[src/rtl/sequencer_pkg.sv]
// Shared constants for the sequencer front panel and loop controller:
// index ranges, step count and the button ordering inside the debounce bank.
package sequencer_pkg;

  localparam int STEPS            = 8;
  localparam int TEMPO_MAX        = 7;
  localparam int PITCH_MAX        = 15;
  localparam int TEMPO_W          = 3;
  localparam int PITCH_W          = 4;
  localparam int DEBOUNCE_DEFAULT = 1000000;  // 20 ms at 50 MHz
  localparam int CNT_W_DEFAULT    = 20;

  // Bit positions of the control buttons in the debounce bank; steps sit above.
  localparam int BTN_CLEAR    = 0;
  localparam int BTN_PITCH_DN = 1;
  localparam int BTN_PITCH_UP = 2;
  localparam int BTN_TEMPO_DN = 3;
  localparam int BTN_TEMPO_UP = 4;
  localparam int BTN_STEP_LSB = 5;
  localparam int N_BTN        = BTN_STEP_LSB + STEPS;

endpackage

[src/rtl/sequencer_pattern_editor_debounce_cell.sv]
// One button input: two-flop synchroniser, hold-time debounce counter and
// a one-clock press pulse on each accepted rising level.
module debounce_cell #(
  parameter int DEBOUNCE_CYCLES = 1000000,
  parameter int CNT_W           = 20
) (
  input  logic clk,
  input  logic rst,
  input  logic din,
  output logic level,
  output logic press
);

  logic             sync_p0;
  logic             sync_p1;
  logic             deb;
  logic             deb_q;
  logic [CNT_W-1:0] cnt;

  always_ff @(posedge clk or negedge rst) begin
    if (!rst) begin
      sync_p0 <= 1'b0;
      sync_p1 <= 1'b0;
      deb     <= 1'b0;
      deb_q   <= 1'b0;
      cnt     <= '0;
    end else begin
      sync_p0 <= din;
      sync_p1 <= sync_p0;
      deb_q   <= deb;
      // Any return to the accepted level restarts the hold count.
      if (sync_p1 == deb) begin
        cnt <= '0;
      end else if (cnt == CNT_W'(DEBOUNCE_CYCLES - 1)) begin
        deb <= sync_p1;
        cnt <= '0;
      end else begin
        cnt <= cnt + 1'b1;
      end
    end
  end

  assign level = deb;
  assign press = deb & ~deb_q;

endmodule

[src/rtl/sequencer_pattern_editor.sv]
// Front-panel editor: debounces 13 buttons into an 8-step toggle pattern,
// a saturating tempo index and a saturating pitch index.
module sequencer_pattern_editor
  import sequencer_pkg::*;
#(
  parameter int DEBOUNCE_CYCLES = DEBOUNCE_DEFAULT,
  parameter int CNT_W           = CNT_W_DEFAULT,
  parameter int PITCH_RESET     = 12,
  parameter int TEMPO_RESET     = 0
) (
  input  logic               clk,
  input  logic               rst,
  input  logic [STEPS-1:0]   btn_step,
  input  logic               btn_tempo_up,
  input  logic               btn_tempo_dn,
  input  logic               btn_pitch_up,
  input  logic               btn_pitch_dn,
  input  logic               btn_clear,
  output logic [STEPS-1:0]   pattern,
  output logic [TEMPO_W-1:0] tempo_idx,
  output logic [PITCH_W-1:0] pitch_idx,
  output logic               pattern_chg
);

  function automatic logic [3:0] sat_idx(input logic [3:0] cur, input logic [3:0] max,
                                         input logic up, input logic dn);
    logic [3:0] r;
    r = cur;
    if (up && !dn && cur != max) r = cur + 4'd1;
    else if (dn && !up && cur != 4'd0) r = cur - 4'd1;
    return r;
  endfunction

  logic [N_BTN-1:0]   raw;
  logic [N_BTN-1:0]   level;
  logic [N_BTN-1:0]   press;
  logic [STEPS-1:0]   step_press;
  logic [STEPS-1:0]   pattern_nxt;
  logic [3:0]         tempo_sat;
  logic [3:0]         pitch_sat;

  assign raw = {btn_step, btn_tempo_up, btn_tempo_dn, btn_pitch_up, btn_pitch_dn, btn_clear};

  for (genvar i = 0; i < N_BTN; i++) begin : g_db
    debounce_cell #(
      .DEBOUNCE_CYCLES(DEBOUNCE_CYCLES),
      .CNT_W          (CNT_W)
    ) u_db (
      .clk  (clk),
      .rst  (rst),
      .din  (raw[i]),
      .level(level[i]),
      .press(press[i])
    );
  end

  assign step_press = press[BTN_STEP_LSB +: STEPS];

  always_comb begin
    pattern_nxt = pattern ^ step_press;
    // Clear wins over any step toggles landing on the same cycle.
    if (press[BTN_CLEAR]) pattern_nxt = '0;
    tempo_sat = sat_idx({1'b0, tempo_idx}, 4'(TEMPO_MAX),
                        press[BTN_TEMPO_UP], press[BTN_TEMPO_DN]);
    pitch_sat = sat_idx(pitch_idx, 4'(PITCH_MAX),
                        press[BTN_PITCH_UP], press[BTN_PITCH_DN]);
  end

  always_ff @(posedge clk or negedge rst) begin
    if (!rst) begin
      pattern     <= '0;
      tempo_idx   <= TEMPO_W'(TEMPO_RESET);
      pitch_idx   <= PITCH_W'(PITCH_RESET);
      pattern_chg <= 1'b0;
    end else begin
      pattern     <= pattern_nxt;
      pattern_chg <= (pattern_nxt != pattern);
      tempo_idx   <= tempo_sat[TEMPO_W-1:0];
      pitch_idx   <= pitch_sat;
    end
  end

endmodule

[config.mk]
export PLATFORM = asap7
export DESIGN_NAME = sequencer_pattern_editor
export DESIGN_NICKNAME = d
export VERILOG_FILES = /design/src/rtl/sequencer_pkg.sv /design/src/rtl/sequencer_pattern_editor_debounce_cell.sv /design/src/rtl/sequencer_pattern_editor.sv
export SDC_FILE = /design/constraint.sdc
export NUM_CORES = 1
export LEC_CHECK = 0
export BUFFER_PORTS_ARGS = -buffer_cell BUFx4_ASAP7_75t_R
export CORE_MARGIN = 1
export CORE_UTILIZATION = 45
export CORNER = TC
export DETAILED_ROUTE_END_ITERATION = 6
export PLACE_DENSITY_LB_ADDON = 0.2
export SYNTH_ARGS = -nofsm -noshare
export SYNTH_HDL_FRONTEND = slang
export SYNTH_SLANG_ARGS = --single-unit
export TNS_END_PERCENT = 50
[constraint.sdc]
# times in ps, capacitances in fF
create_clock -name clk -period 990 [get_ports clk]
set_input_delay 247.5 -clock clk [delete_from_list [all_inputs] [get_ports clk]]
set_output_delay 247.5 -clock clk [all_outputs]
set_load 2 [all_outputs]
Word level (Yosys, flattened, before mapping) --
Index checks and enable logic that the tools add are counted.
Storage, ports and cells: register bits after elaboration 328, word-level logic and storage cells 215
Operators by class: add/subtract/negate cells 17, equal/unequal tests 29, mux-type cells 31, bitwise gates (word level) 40, reductions and logical operators 29
Operator list (count):
- $mux 20 | 26
- $add 20x1->20 const B | 13
- $eq 20x20->1 const B | 13
- $not 1->1 | 26
- $reduce_and 2->1 | 13
- $and 1x1->1 | 13
- $eq 1x1->1 | 13
- $logic_and 1x1->1 | 8
- $mux 4 | 2
- $mux 8 | 1
- $ne 8x8->1 | 1
- $xor 8x8->8 | 1
- $mux 3 | 2
- $add 4x1->4 const B | 1
- $logic_not 1->1 | 4
- $ne 4x4->1 const B | 1
- $reduce_bool 2->1 | 2
- $reduce_bool 4->1 | 1
- $sub 4x1->4 const B | 1
- $add 3x1->3 const B | 1
- $ne 3x3->1 const B | 1
- $reduce_bool 3->1 | 1
- $sub 3x1->3 const B | 1

Depth between registers and ports, before layout --
Gate-level depths: netlist of run 1.
word-level depth 7, mapped depth 7

Cells and area by module --
From an unflattened synthesis of run 1, not the netlist that was laid out.
Second synthesis, totals: cell total of the unflattened synthesis 1553, area, all modules 246.577 sq um
Modules (own cells, without submodules):
- debounce_cell | times used 13, cells each 112, area each 17.933 sq um
- sequencer_pattern_editor | times used 1, cells each 97, area each 13.443 sq um

Worst setup path after synthesis of run 1 --
No wires, ideal clock.
path kind reg2out, start register pitch_idx[0], end output port pitch_idx[0], arrival 112.6 ps, slack 629.9 ps, cell stages (with the launch flop) 2, path buffers 0, cells stage by stage DFFASRHQNx1 > INVx1
RTL lines:
- start: declaration | line sequencer_pattern_editor.sv:21 | output logic [PITCH_W-1:0] pitch_idx,
- start signal: assignment | line sequencer_pattern_editor.sv:73 | pitch_idx <= PITCH_W'(PITCH_RESET);
- start signal: assignment | line sequencer_pattern_editor.sv:79 | pitch_idx <= pitch_sat;
No word-level cell between the ends.

Final worst setup path of run 1 --
start register pitch_idx[0], end output port pitch_idx[0]
No word-level cell between the ends.

==> results of run 1 <==
[sequential cells by signal, summed over array words and instances, names as in the netlist]
| signal | cells |
|---|---|
| g_db.u_db.cnt | 260 |
| g_db.u_db.deb_q | 13 |
| g_db.u_db.level | 13 |
| g_db.u_db.sync_p0 | 13 |
| g_db.u_db.sync_p1 | 13 |
| pattern | 8 |
| pattern_chg | 1 |
| pitch_idx | 4 |
| tempo_idx | 3 |
[Yosys cell counts, types with 3 or more instances]
library cell  count
AND4x1           20
OAI21x1          55
OA211x2           8
BUFx3             8
NOR2x1           20
OR5x1            30
OR3x1           112
AND3x1          193
OA21x2           18
AND3x2            3
XNOR2x2          20
NAND3x1           3
AND2x2           84
AO21x1            5
NAND2x1         164
BUFx2            25
AOI21x1           9
OR4x1            73
XOR2x2           53
INVx1           109
OR2x2            59
DFFASRHQNx1     328
AND5x1            6
[critical path: cells and delay by family, from the launching register on]
kind / cells / cell delay, ps
flops: 1 / 85
buf+inv: 2 / 66
[cell type report]
type / instances / share of cell area (%)
flip-flops and latches: 328 / 48.8
inverters: 109 / 1.87
repair buffers: 33 / 1.53
tie cells: 328 / 5.63
clock buffers: 30 / 3.15
clock inverters: 6 / 0.297
well taps: 164 / 1.88
multi-input cells: 946 / 36.9
[per-stage QoR]
step           instance area [um2]  total power [mW]
4_1_cts                        254             0.590
3_5_place_dp                   246             0.278
2_1_floorplan                  240             0.267
6_report                       255             0.584
5_1_grt                        255             0.605
3_3_place_gp                   246             0.278
[layer usage]
metal	share of wire, %	up-vias
M1	-	5209
M2	43	8003
M3	50	442
M4	5.4	47
M5	1.7	0
M6	0	0
M7	0	-
[cells in the final DEF (no fill, tap or decap), types with 5 or more instances in the layout]
cell type	synthesis	final
AND2x2	84	84
AND3x1	193	193
AND4x1	20	20
AND5x1	6	6
AO21x1	5	5
AOI21x1	9	9
BUFx10	0	7
BUFx16f	0	18
BUFx4	0	29
BUFx8	0	7
DFFASRHQNx1	328	328
INVx1	109	109
NAND2x1	164	164
NOR2x1	20	20
OA211x2	8	8
OA21x2	18	18
OAI21x1	55	55
OR2x2	59	59
OR3x1	112	112
OR4x1	73	73
OR5x1	30	30
TIEHIx1	1	328
XNOR2x2	20	20
XOR2x2	53	53
[kinds of logic (layout without fill, tap and decap cells)]
logic type / Yosys count / count (layout) / share of synthesized area, %
buffers and inverters: 142 / 178 / 3.23
other: 1 / 328 / 0.0194
adders and majority gates: 1 / 1 / 0.0905
AOI/OAI and AO/OA: 101 / 101 / 5.16
xor gates and xnor gates: 74 / 74 / 5.27
DFF: 328 / 328 / 55.1
and+or+nand+nor: 770 / 770 / 31.1
[path summary, 6_finish.rpt]
path,endpoint,slack [ps],cells past startpoint,from
max in group asynchronous,pitch_idx[3],662,2,rst
max,pitch_idx[0],501,2,pitch_idx[0]
min reg2reg,g_db[9].u_db.sync_p1,42,1,g_db[9].u_db.sync_p0
min in group asynchronous,g_db[0].u_db.cnt[10],158,1,rst
min,g_db[9].u_db.sync_p1,42,1,g_db[9].u_db.sync_p0
max reg2reg,g_db[10].u_db.cnt[15],632,5,g_db[10].u_db.cnt[0]
[where the power goes]
group	switching (mW)	total (mW)	leakage, nW	internal, mW
logic	0.0245	0.0357	111	0.0110
registers	0.00601	0.237	47.6	0.231
clock network	0.139	0.312	13.1	0.172
total	0.170	0.584	172	0.414
==> impl_metrics.env, run 1 <==
export IMPL_crit_path_start_kind="flop"
export IMPL_clock_sinks=328
export IMPL_drtIter0Drc=372
export IMPL_synth_area_per_cell_um2=0.159
export IMPL_synthTopCellsByArea="DFFASRHQNx1 (55%), AND3x1 (7.5%), NAND2x1 (6.4%)"
export IMPL_cts_tree="done"
export IMPL_firstDrtPassIters=4
export IMPL_multi_input_area_um2=94.0
export IMPL_max_clock_freq_ghz=2.04
export IMPL_wl_m3_um=1670
export IMPL_m4_usage_pct=1.18
export IMPL_tightest_slew_ps=236
export IMPL_finalNonFillerCells=1944
export IMPL_min_path_type="flop to flop"
export IMPL_power_density_mw_per_mm2=2290
export IMPL_dp_cells=1907
export IMPL_initial_core_util_pct=45.6
export IMPL_rsz0062_at_grt="false"
export IMPL_ys_flop_type="DFFASRHQNx1"
export IMPL_fillCellCount=2507
export IMPL_ys_types=33
export IMPL_path_max_fanout=6
export IMPL_grt_util_m2_pct=17.3
export IMPL_diodes=0
export IMPL_route_m4_wl_um=179
export IMPL_netlist_instances=1417
export IMPL_setup_slack_ps=501
export IMPL_grt_pass1_wl_um=5670
export IMPL_synth_area_um2=226
export IMPL_synth_top_area_share_pct=55.1
export IMPL_routedLengthm2_um=1430
export IMPL_wl_per_cell_um=1.72
export IMPL_vias_per_cell=7.05
export IMPL_ctsHoldBuffers=0
export IMPL_finalSetupViolCount=0
export IMPL_endpoint_kind="primary output"
export IMPL_vias=13700
export IMPL_postCtsSetupBuffers=0
export IMPL_arrival_ps=242
export IMPL_seq_area_frac_synth_pct=55.1
export IMPL_fin_tns_setup_ps=0
export IMPL_worstPathCellList="INVx1 > BUFx4"
export IMPL_die_h_um=24.4
export IMPL_cts_buffers_inserted=20
export IMPL_grt_max_degree=140
export IMPL_design_core_area_um2=495
export IMPL_path_class="flop to primary output"
export IMPL_post_cts_resized=0
export IMPL_hold_viol_final=0
export IMPL_synth_seq_cells=328
export IMPL_drv_slew=0
export IMPL_max_cap_violations=0
export IMPL_io_pins=31
export IMPL_gp_congestion=0.536
export IMPL_status="completed"
export IMPL_area_growth_pct=13.0
export IMPL_clock_path_buffers=3
export IMPL_period_minus_slack_ps=489
export IMPL_die_width_um=24.4
export IMPL_grt_overflow_total=0
export IMPL_ir_drop_v=0.00123
export IMPL_layout_nets=1782
export IMPL_drc=0
export IMPL_rows=82
export IMPL_async_flop_share_pct=100
export IMPL_place_ws_ps=546
export IMPL_clockRootBuffer="BUFx8"
export IMPL_grt_pass1_vias=12400
export IMPL_synth_yosys_warnings=1
export IMPL_period_share_pct=49.4
export IMPL_slew_headroom_pct=26.1
export IMPL_dieArea_um2=595
export IMPL_clk_pin_slew_ps=17
export IMPL_insertion_delay_ps=91
export IMPL_leakagePower_nw=172
export IMPL_wirelength_um=3340
export IMPL_grt_usage_pct=6.83
export IMPL_busiest_layer="M2"
export IMPL_drive_gt1_share_pct=17.8
export IMPL_regArea_um2=124
export IMPL_synth_top_area_cell="DFFASRHQNx1"
export IMPL_holdWs_ps=42.0
export IMPL_port_buffer_count=30
export IMPL_utilization_pct=51.5
export IMPL_crit_slowest_cell="DFFASRHQNx1"
export IMPL_cts_htree_levels=1
export IMPL_required_ps=743
export IMPL_crit_path_max_incr_delay_ps=85
export IMPL_clock_skew_ps=9.48
export IMPL_grt_use_m3_pct=13.8
export IMPL_post_dp_hpwl_um=2240
export IMPL_antenna_left=0
(Power assumes the default switching activity.)
==> inputs of run 2 (changes only) <==
Settings changed: ABC_AREA set to 1.
Clock period 990 ps to 500 ps, I/O delays scaled along.
==> run 2 against run 1 <==
Against the previous run: via count increased by 17%; clock power increased by 88%; cell area is 13% higher; hold slack got worse by 2.8 ps; critical path depth unchanged; wire length is 17% higher; die area is 13% higher; sequential power grew 96%; critical path type unchanged; critical endpoint is now pitch_idx[1]; largest cell class unchanged.
==> impl_metrics.env, run 2 <==
export IMPL_reg2reg_depth=9
export IMPL_crit_path_max_incr_delay_ps=89
export IMPL_post_cts_resized=0
export IMPL_vias=16000
export IMPL_async_flop_share_pct=100
export IMPL_status="completed"
export IMPL_fillCellCount=2860
export IMPL_postPlaceCellArea_um2=280
export IMPL_grt_pass1_vias=15100
export IMPL_firstDrtPassIters=4
export IMPL_arrival_ps=242
export IMPL_r2r_end="g_db[7].u_db.cnt[17]"
export IMPL_clock_path_buffers=3
export IMPL_layout_nets=2221
export IMPL_clock_skew_ps=10.5
export IMPL_antenna_left=0
export IMPL_regArea_um2=124
export IMPL_rows=88
export IMPL_drc=0
export IMPL_path_class="flop to primary output"
export IMPL_largest_register="g_db.u_db.cnt"
export IMPL_grt_pass1_wl_um=6810
export IMPL_leakagePower_nw=194
export IMPL_crit_family="flip-flops"
export IMPL_netlist_instances=1834
export IMPL_design_core_area_um2=568
export IMPL_finalInstanceArea_um2=288
export IMPL_hold_viol_final=0
export IMPL_crit_path_start_kind="flop"
export IMPL_drive_gt1_share_pct=14.5
export IMPL_finalNonFillerCells=2395
export IMPL_period_minus_slack_ps=367
export IMPL_rsz0062_at_grt="false"
export IMPL_drv_slew=0
export IMPL_slew_headroom_pct=24.1
export IMPL_vias_per_cell=6.68
export IMPL_drtIter0Drc=380
export IMPL_hold_path_endpoint="g_db[3].u_db.sync_p0"
export IMPL_seq_area_frac_synth_pct=48.2
export IMPL_area_growth_pct=11.7
export IMPL_path_max_fanout=6
export IMPL_largest_reg_flops=260
export IMPL_post_dp_hpwl_um=2870
export IMPL_initial_core_util_pct=45.4
export IMPL_max_cap_violations=0
export IMPL_period_share_pct=73.5
export IMPL_ys_flop_type="DFFASRHQNx1"
export IMPL_clock_sinks=328
export IMPL_gp_congestion=0.574
export IMPL_power_density_mw_per_mm2=3920
export IMPL_wl_per_cell_um=1.64
export IMPL_tightest_slew_ps=243
export IMPL_hold_start="btn_tempo_dn"
export IMPL_utilization_pct=50.7
export IMPL_synth_yosys_warnings=1
export IMPL_required_ps=375
export IMPL_final_cell_mix="DFFASRHQNx1 (328), TIEHIx1 (328), INVx1 (292)"
export IMPL_synth_seq_cells=328
export IMPL_die_width_um=26.0
export IMPL_cts_htree_levels=1
export IMPL_diodes=0
export IMPL_port_buffer_count=30
export IMPL_ys_types=37
export IMPL_synth_top_area_cell="DFFASRHQNx1"
export IMPL_synthTopCellsByCount="DFFASRHQNx1 (328), INVx1 (292), NOR2x1 (230)"
export IMPL_finalSetupViolCount=0
export IMPL_fin_tns_setup_ps=0
export IMPL_insertion_delay_ps=92
export IMPL_dp_cells=2359
export IMPL_wirelength_um=3920
export IMPL_synth_top_area_share_pct=48.2
export IMPL_grt_usage_pct=7.17
export IMPL_dieArea_um2=674
export IMPL_ir_drop_v=0.00263
export IMPL_io_pins=31
export IMPL_crit_slowest_cell="DFFASRHQNx1"
export IMPL_worstReg2RegStart="g_db[7].u_db.cnt[0]"
export IMPL_die_h_um=26.0
export IMPL_max_clock_freq_ghz=2.72
export IMPL_ctsHoldBuffers=0
export IMPL_reg2reg_slack_ps=211
export IMPL_multi_input_area_um2=119
export IMPL_worstPathCellList="INVx1 > BUFx4"
export IMPL_synth_area_per_cell_um2=0.141
export IMPL_synthTopCellsByArea="DFFASRHQNx1 (48%), NOR2x1 (7.8%), NAND2x1 (6.1%)"
export IMPL_cts_tree="done"
export IMPL_min_path_type="input pin to flop"
export IMPL_postCtsSetupBuffers=0
export IMPL_yosys_cell_count_top_type="DFFASRHQNx1"
export IMPL_clockRootBuffer="BUFx8"
export IMPL_endpoint_kind="primary output"
export IMPL_cts_buffers_inserted=20
export IMPL_grt_max_degree=107
export IMPL_clk_pin_slew_ps=17
export IMPL_whs_path_depth=1
export IMPL_worst_path_buf_inv=2
export IMPL_grt_overflow_total=0
export IMPL_synth_area_um2=258
run 2: cell count changes after synthesis, moves of 17 or more:
cell / delta
INVx1: +183
AND4x1: +29
OR4x1: -52
XNOR2x2: -17
OR2x2: -44
NOR2x1: +210
OR3x1: -88
OR5x1: -30
AOI21x1: +86
OA21x2: +21
AND3x1: -24
AO21x1: +76
NOR2x2: +18
run 2: power breakdown:
part	internal [mW]	switching [mW]	total, mW
registers	0.456	0.00908	0.465
clock network	0.311	0.278	0.588
logic	0.0191	0.0581	0.0773
total	0.785	0.345	1.13
run 2: area by class of cell:
cell class / instances / share of cell area, %
multi-input combinational: 1186 / 41.3
tie: 328 / 4.98
inverter: 305 / 4.70
timing repair buffer: 36 / 1.32
sequential: 328 / 43.1
tap: 176 / 1.78
clock inverter: 8 / 0.248
clock buffer: 28 / 2.52
run 2: cells by family after synthesis:
group	after synthesis	share of synthesized area, %
buffers and inverters	319	5.65
and+or+nand+nor	857	31.6
DFF	328	48.2
other	1	0.0169
AOI/OAI and AO/OA	281	11.6
xor gates and xnor gates	47	2.92
adders and majority gates	1	0.0791
run 2: how the worst max path moves through the flow:
stage | start | end | slack [ps] | depth (start not counted)
2_1_floorplan | g_db[7].u_db.cnt[0] | g_db[7].u_db.cnt[17] | 231 | 9
3_3_place_gp | g_db[7].u_db.cnt[0] | g_db[7].u_db.cnt[17] | 219 | 9
3_5_place_dp | g_db[7].u_db.cnt[0] | g_db[7].u_db.cnt[15] | 215 | 8
4_1_cts | pitch_idx[1] | pitch_idx[1] | 128 | 2
5_1_grt | pitch_idx[1] | pitch_idx[1] | 121 | 2
6_report | pitch_idx[1] | pitch_idx[1] | 133 | 2
run 2: metal layers:
layer,GRT usage [%],vias to the layer above,routed length (um)
M7,0,-,0
M6,0,0,0
M5,1.19,0,66
M4,1.06,50,200
M3,14.8,457,1980
M2,18.0,9202,1660
M1,-,6285,-
run 2: metrics by stage:
stage / total power, mW / hold WS, ps / setup WS, ps
floorplan: 0.530 / 46.6 / 231
global placement: 0.553 / 46.7 / 219
detailed placement: 0.554 / 47.1 / 215
CTS: 1.14 / 33.6 / 128
global route: 1.17 / 31.1 / 121
finish: 1.13 / 39.2 / 133
==> inputs of run 3 (changes only) <==
Settings changed: ABC_AREA 1 to 0.
Clock period 500 ps to 360 ps, I/O delays scaled along.
==> run 3 against run 2 <==
Against the previous run: wire length decreased by 13%; clock-buffer cell count shrank 2; via count down 15%.
==> impl_metrics.env, run 3 (synthesis gave the netlist of run 1 again) <==
export IMPL_clock_skew_ps=9.71
export IMPL_min_path_type="input pin to flop"
export IMPL_grt_pass1_wl_um=5850
export IMPL_rows=82
export IMPL_diodes=0
export IMPL_ir_drop_v=0.00332
export IMPL_power_density_mw_per_mm2=5920
export IMPL_largest_register="g_db.u_db.cnt"
export IMPL_gp_congestion=0.531
export IMPL_layout_nets=1807
export IMPL_die_h_um=24.4
export IMPL_hold_viol_final=0
export IMPL_grt_pass1_vias=12900
export IMPL_wirelength_um=3410
export IMPL_vias=13600
export IMPL_post_dp_hpwl_um=2360
export IMPL_p_comb_share_pct=6.6
export IMPL_die_width_um=24.4
export IMPL_fillCellCount=2510
export IMPL_area_growth_pct=13.3
export IMPL_final_cell_mix="DFFASRHQNx1 (328), TIEHIx1 (328), AND3x1 (193)"
export IMPL_fin_tns_setup_ps=0
export IMPL_grt_max_degree=78
export IMPL_cts_tree="done"
export IMPL_required_ps=428
export IMPL_drc=0
export IMPL_tightest_slew_ps=164
export IMPL_wl_per_cell_um=1.73
export IMPL_period_minus_slack_ps=330
export IMPL_period_share_pct=91.7
export IMPL_largest_reg_flops=260
export IMPL_internal_power_mw=1.06
export IMPL_grt_usage_pct=7.04
export IMPL_slew_headroom_pct=48.8
export IMPL_insertion_delay_ps=89
export IMPL_seq_power_share_pct=43.0
export IMPL_max_clock_freq_ghz=3.03
export IMPL_design_core_area_um2=495
export IMPL_clock_path_buffers=3
export IMPL_p_clk_share_pct=50.4
export IMPL_drv_slew=0
export IMPL_clk_pin_slew_ps=19
export IMPL_finalSetupViolCount=0
export IMPL_initial_core_util_pct=45.6
export IMPL_reg2reg_depth=5
export IMPL_crit_path_start_kind="flop"
export IMPL_arrival_ps=398
export IMPL_postCtsSetupBuffers=0
export IMPL_cts_htree_levels=1
export IMPL_endpoint_kind="flop"
export IMPL_path_max_fanout=8
export IMPL_grt_overflow_total=0
export IMPL_io_pins=31
export IMPL_drtIter0Drc=417
export IMPL_firstDrtPassIters=4
export IMPL_power_total_mw=1.51
export IMPL_status="completed"
export IMPL_path_class="flop to flop"
export IMPL_rsz0062_at_grt="false"
export IMPL_p_sw_mw=0.455
export IMPL_clock_sinks=328
export IMPL_vias_per_cell=6.93
export IMPL_holdWs_ps=5.75
export IMPL_dieArea_um2=595
export IMPL_cts_buffers_inserted=19
export IMPL_whs_path_depth=1
export IMPL_max_cap_violations=0
export IMPL_antenna_left=0
export IMPL_switching_share_pct=30.1
export IMPL_port_buffer_count=30
export IMPL_clockRootBuffer="BUFx8"
export IMPL_drive_gt1_share_pct=18.8
export IMPL_leakagePower_nw=174
run 3: cell types whose count changed in the layout (fill, tap and decap cells not counted), moves of 20 or more:
| cell | delta |
|---|---|
| BUFx3 | +20 |
| AND3x1 | +24 |
| OR2x2 | +44 |
| OR4x1 | +52 |
| OA21x2 | -21 |
| INVx1 | -183 |
| AOI21x1 | -86 |
| AO21x1 | -76 |
| OR5x1 | +30 |
| OR3x1 | +88 |
| AND4x1 | -29 |
| NOR2x1 | -210 |
run 3: routing by layer:
metal | GRT usage [%] | vias up | routed length, um
M1 | - | 5256 | -
M3 | 14.6 | 444 | 1710
M7 | 0 | - | 0
M4 | 1.33 | 48 | 195
M5 | 1.06 | 0 | 65
M2 | 17.5 | 7886 | 1440
M6 | 0 | 0 | 0
run 3: final timing paths:
kind | from | end | slack (ps)
min in group asynchronous | rst | g_db[8].u_db.cnt[16] | 15
worst min-delay path | btn_step[2] | g_db[7].u_db.sync_p0 | 6
worst min register to register | g_db[12].u_db.sync_p0 | g_db[12].u_db.sync_p1 | 43
max in group asynchronous | rst | g_db[9].u_db.level | 208
worst max-delay path | g_db[4].u_db.cnt[1] | g_db[4].u_db.cnt[14] | 30
worst max register to register | g_db[4].u_db.cnt[1] | g_db[4].u_db.cnt[14] | 30
run 3: per-stage QoR:
stage	setup WS [ps]	area [um2]	utilization, %	instances
3_3_place_gp	39.1	248	50.1	1933
4_1_cts	24.7	256	51.7	1966
3_5_place_dp	35.3	248	50.1	1933
6_report	29.8	256	51.7	1966
2_1_floorplan	26.6	240	-	1744
5_1_grt	19.9	256	51.7	1966
run 3: power groups by stage:
stage	Sequential (mW)	Combinational, mW	Clock, mW
final	0.651	0.0995	0.763
after detailed placement	0.667	0.0991	0
after floorplan	0.666	0.0673	0
after global routing	0.651	0.107	0.807
after CTS	0.652	0.0997	0.780
after global placement	0.667	0.0987	0
run 3: repair_timing:
action,in CTS,in global routing
hold buffers,1,0
hold endpoints to repair,6,0
gates resized for setup,0,0
run 3: worst max-delay path: stages, from the launching register on:
cell         delay, ps
DFFASRHQNx1         73
OR5x1               66
OR4x1               66
OR4x1               58
NAND2x1             16
AND3x2              29
run 3: layout make-up:
cell class	instances	area, um2	share of cell area, %
Multi-Input combinational cell	946	94.0	36.7
Tap cell	164	4.78	1.87
Timing Repair Buffer	59	5.92	2.31
Tie cell	328	14.3	5.61
Clock buffer	26	6.63	2.59
Clock inverter	6	0.977	0.382
Inverter	109	4.77	1.86
Sequential cell	328	124	48.6
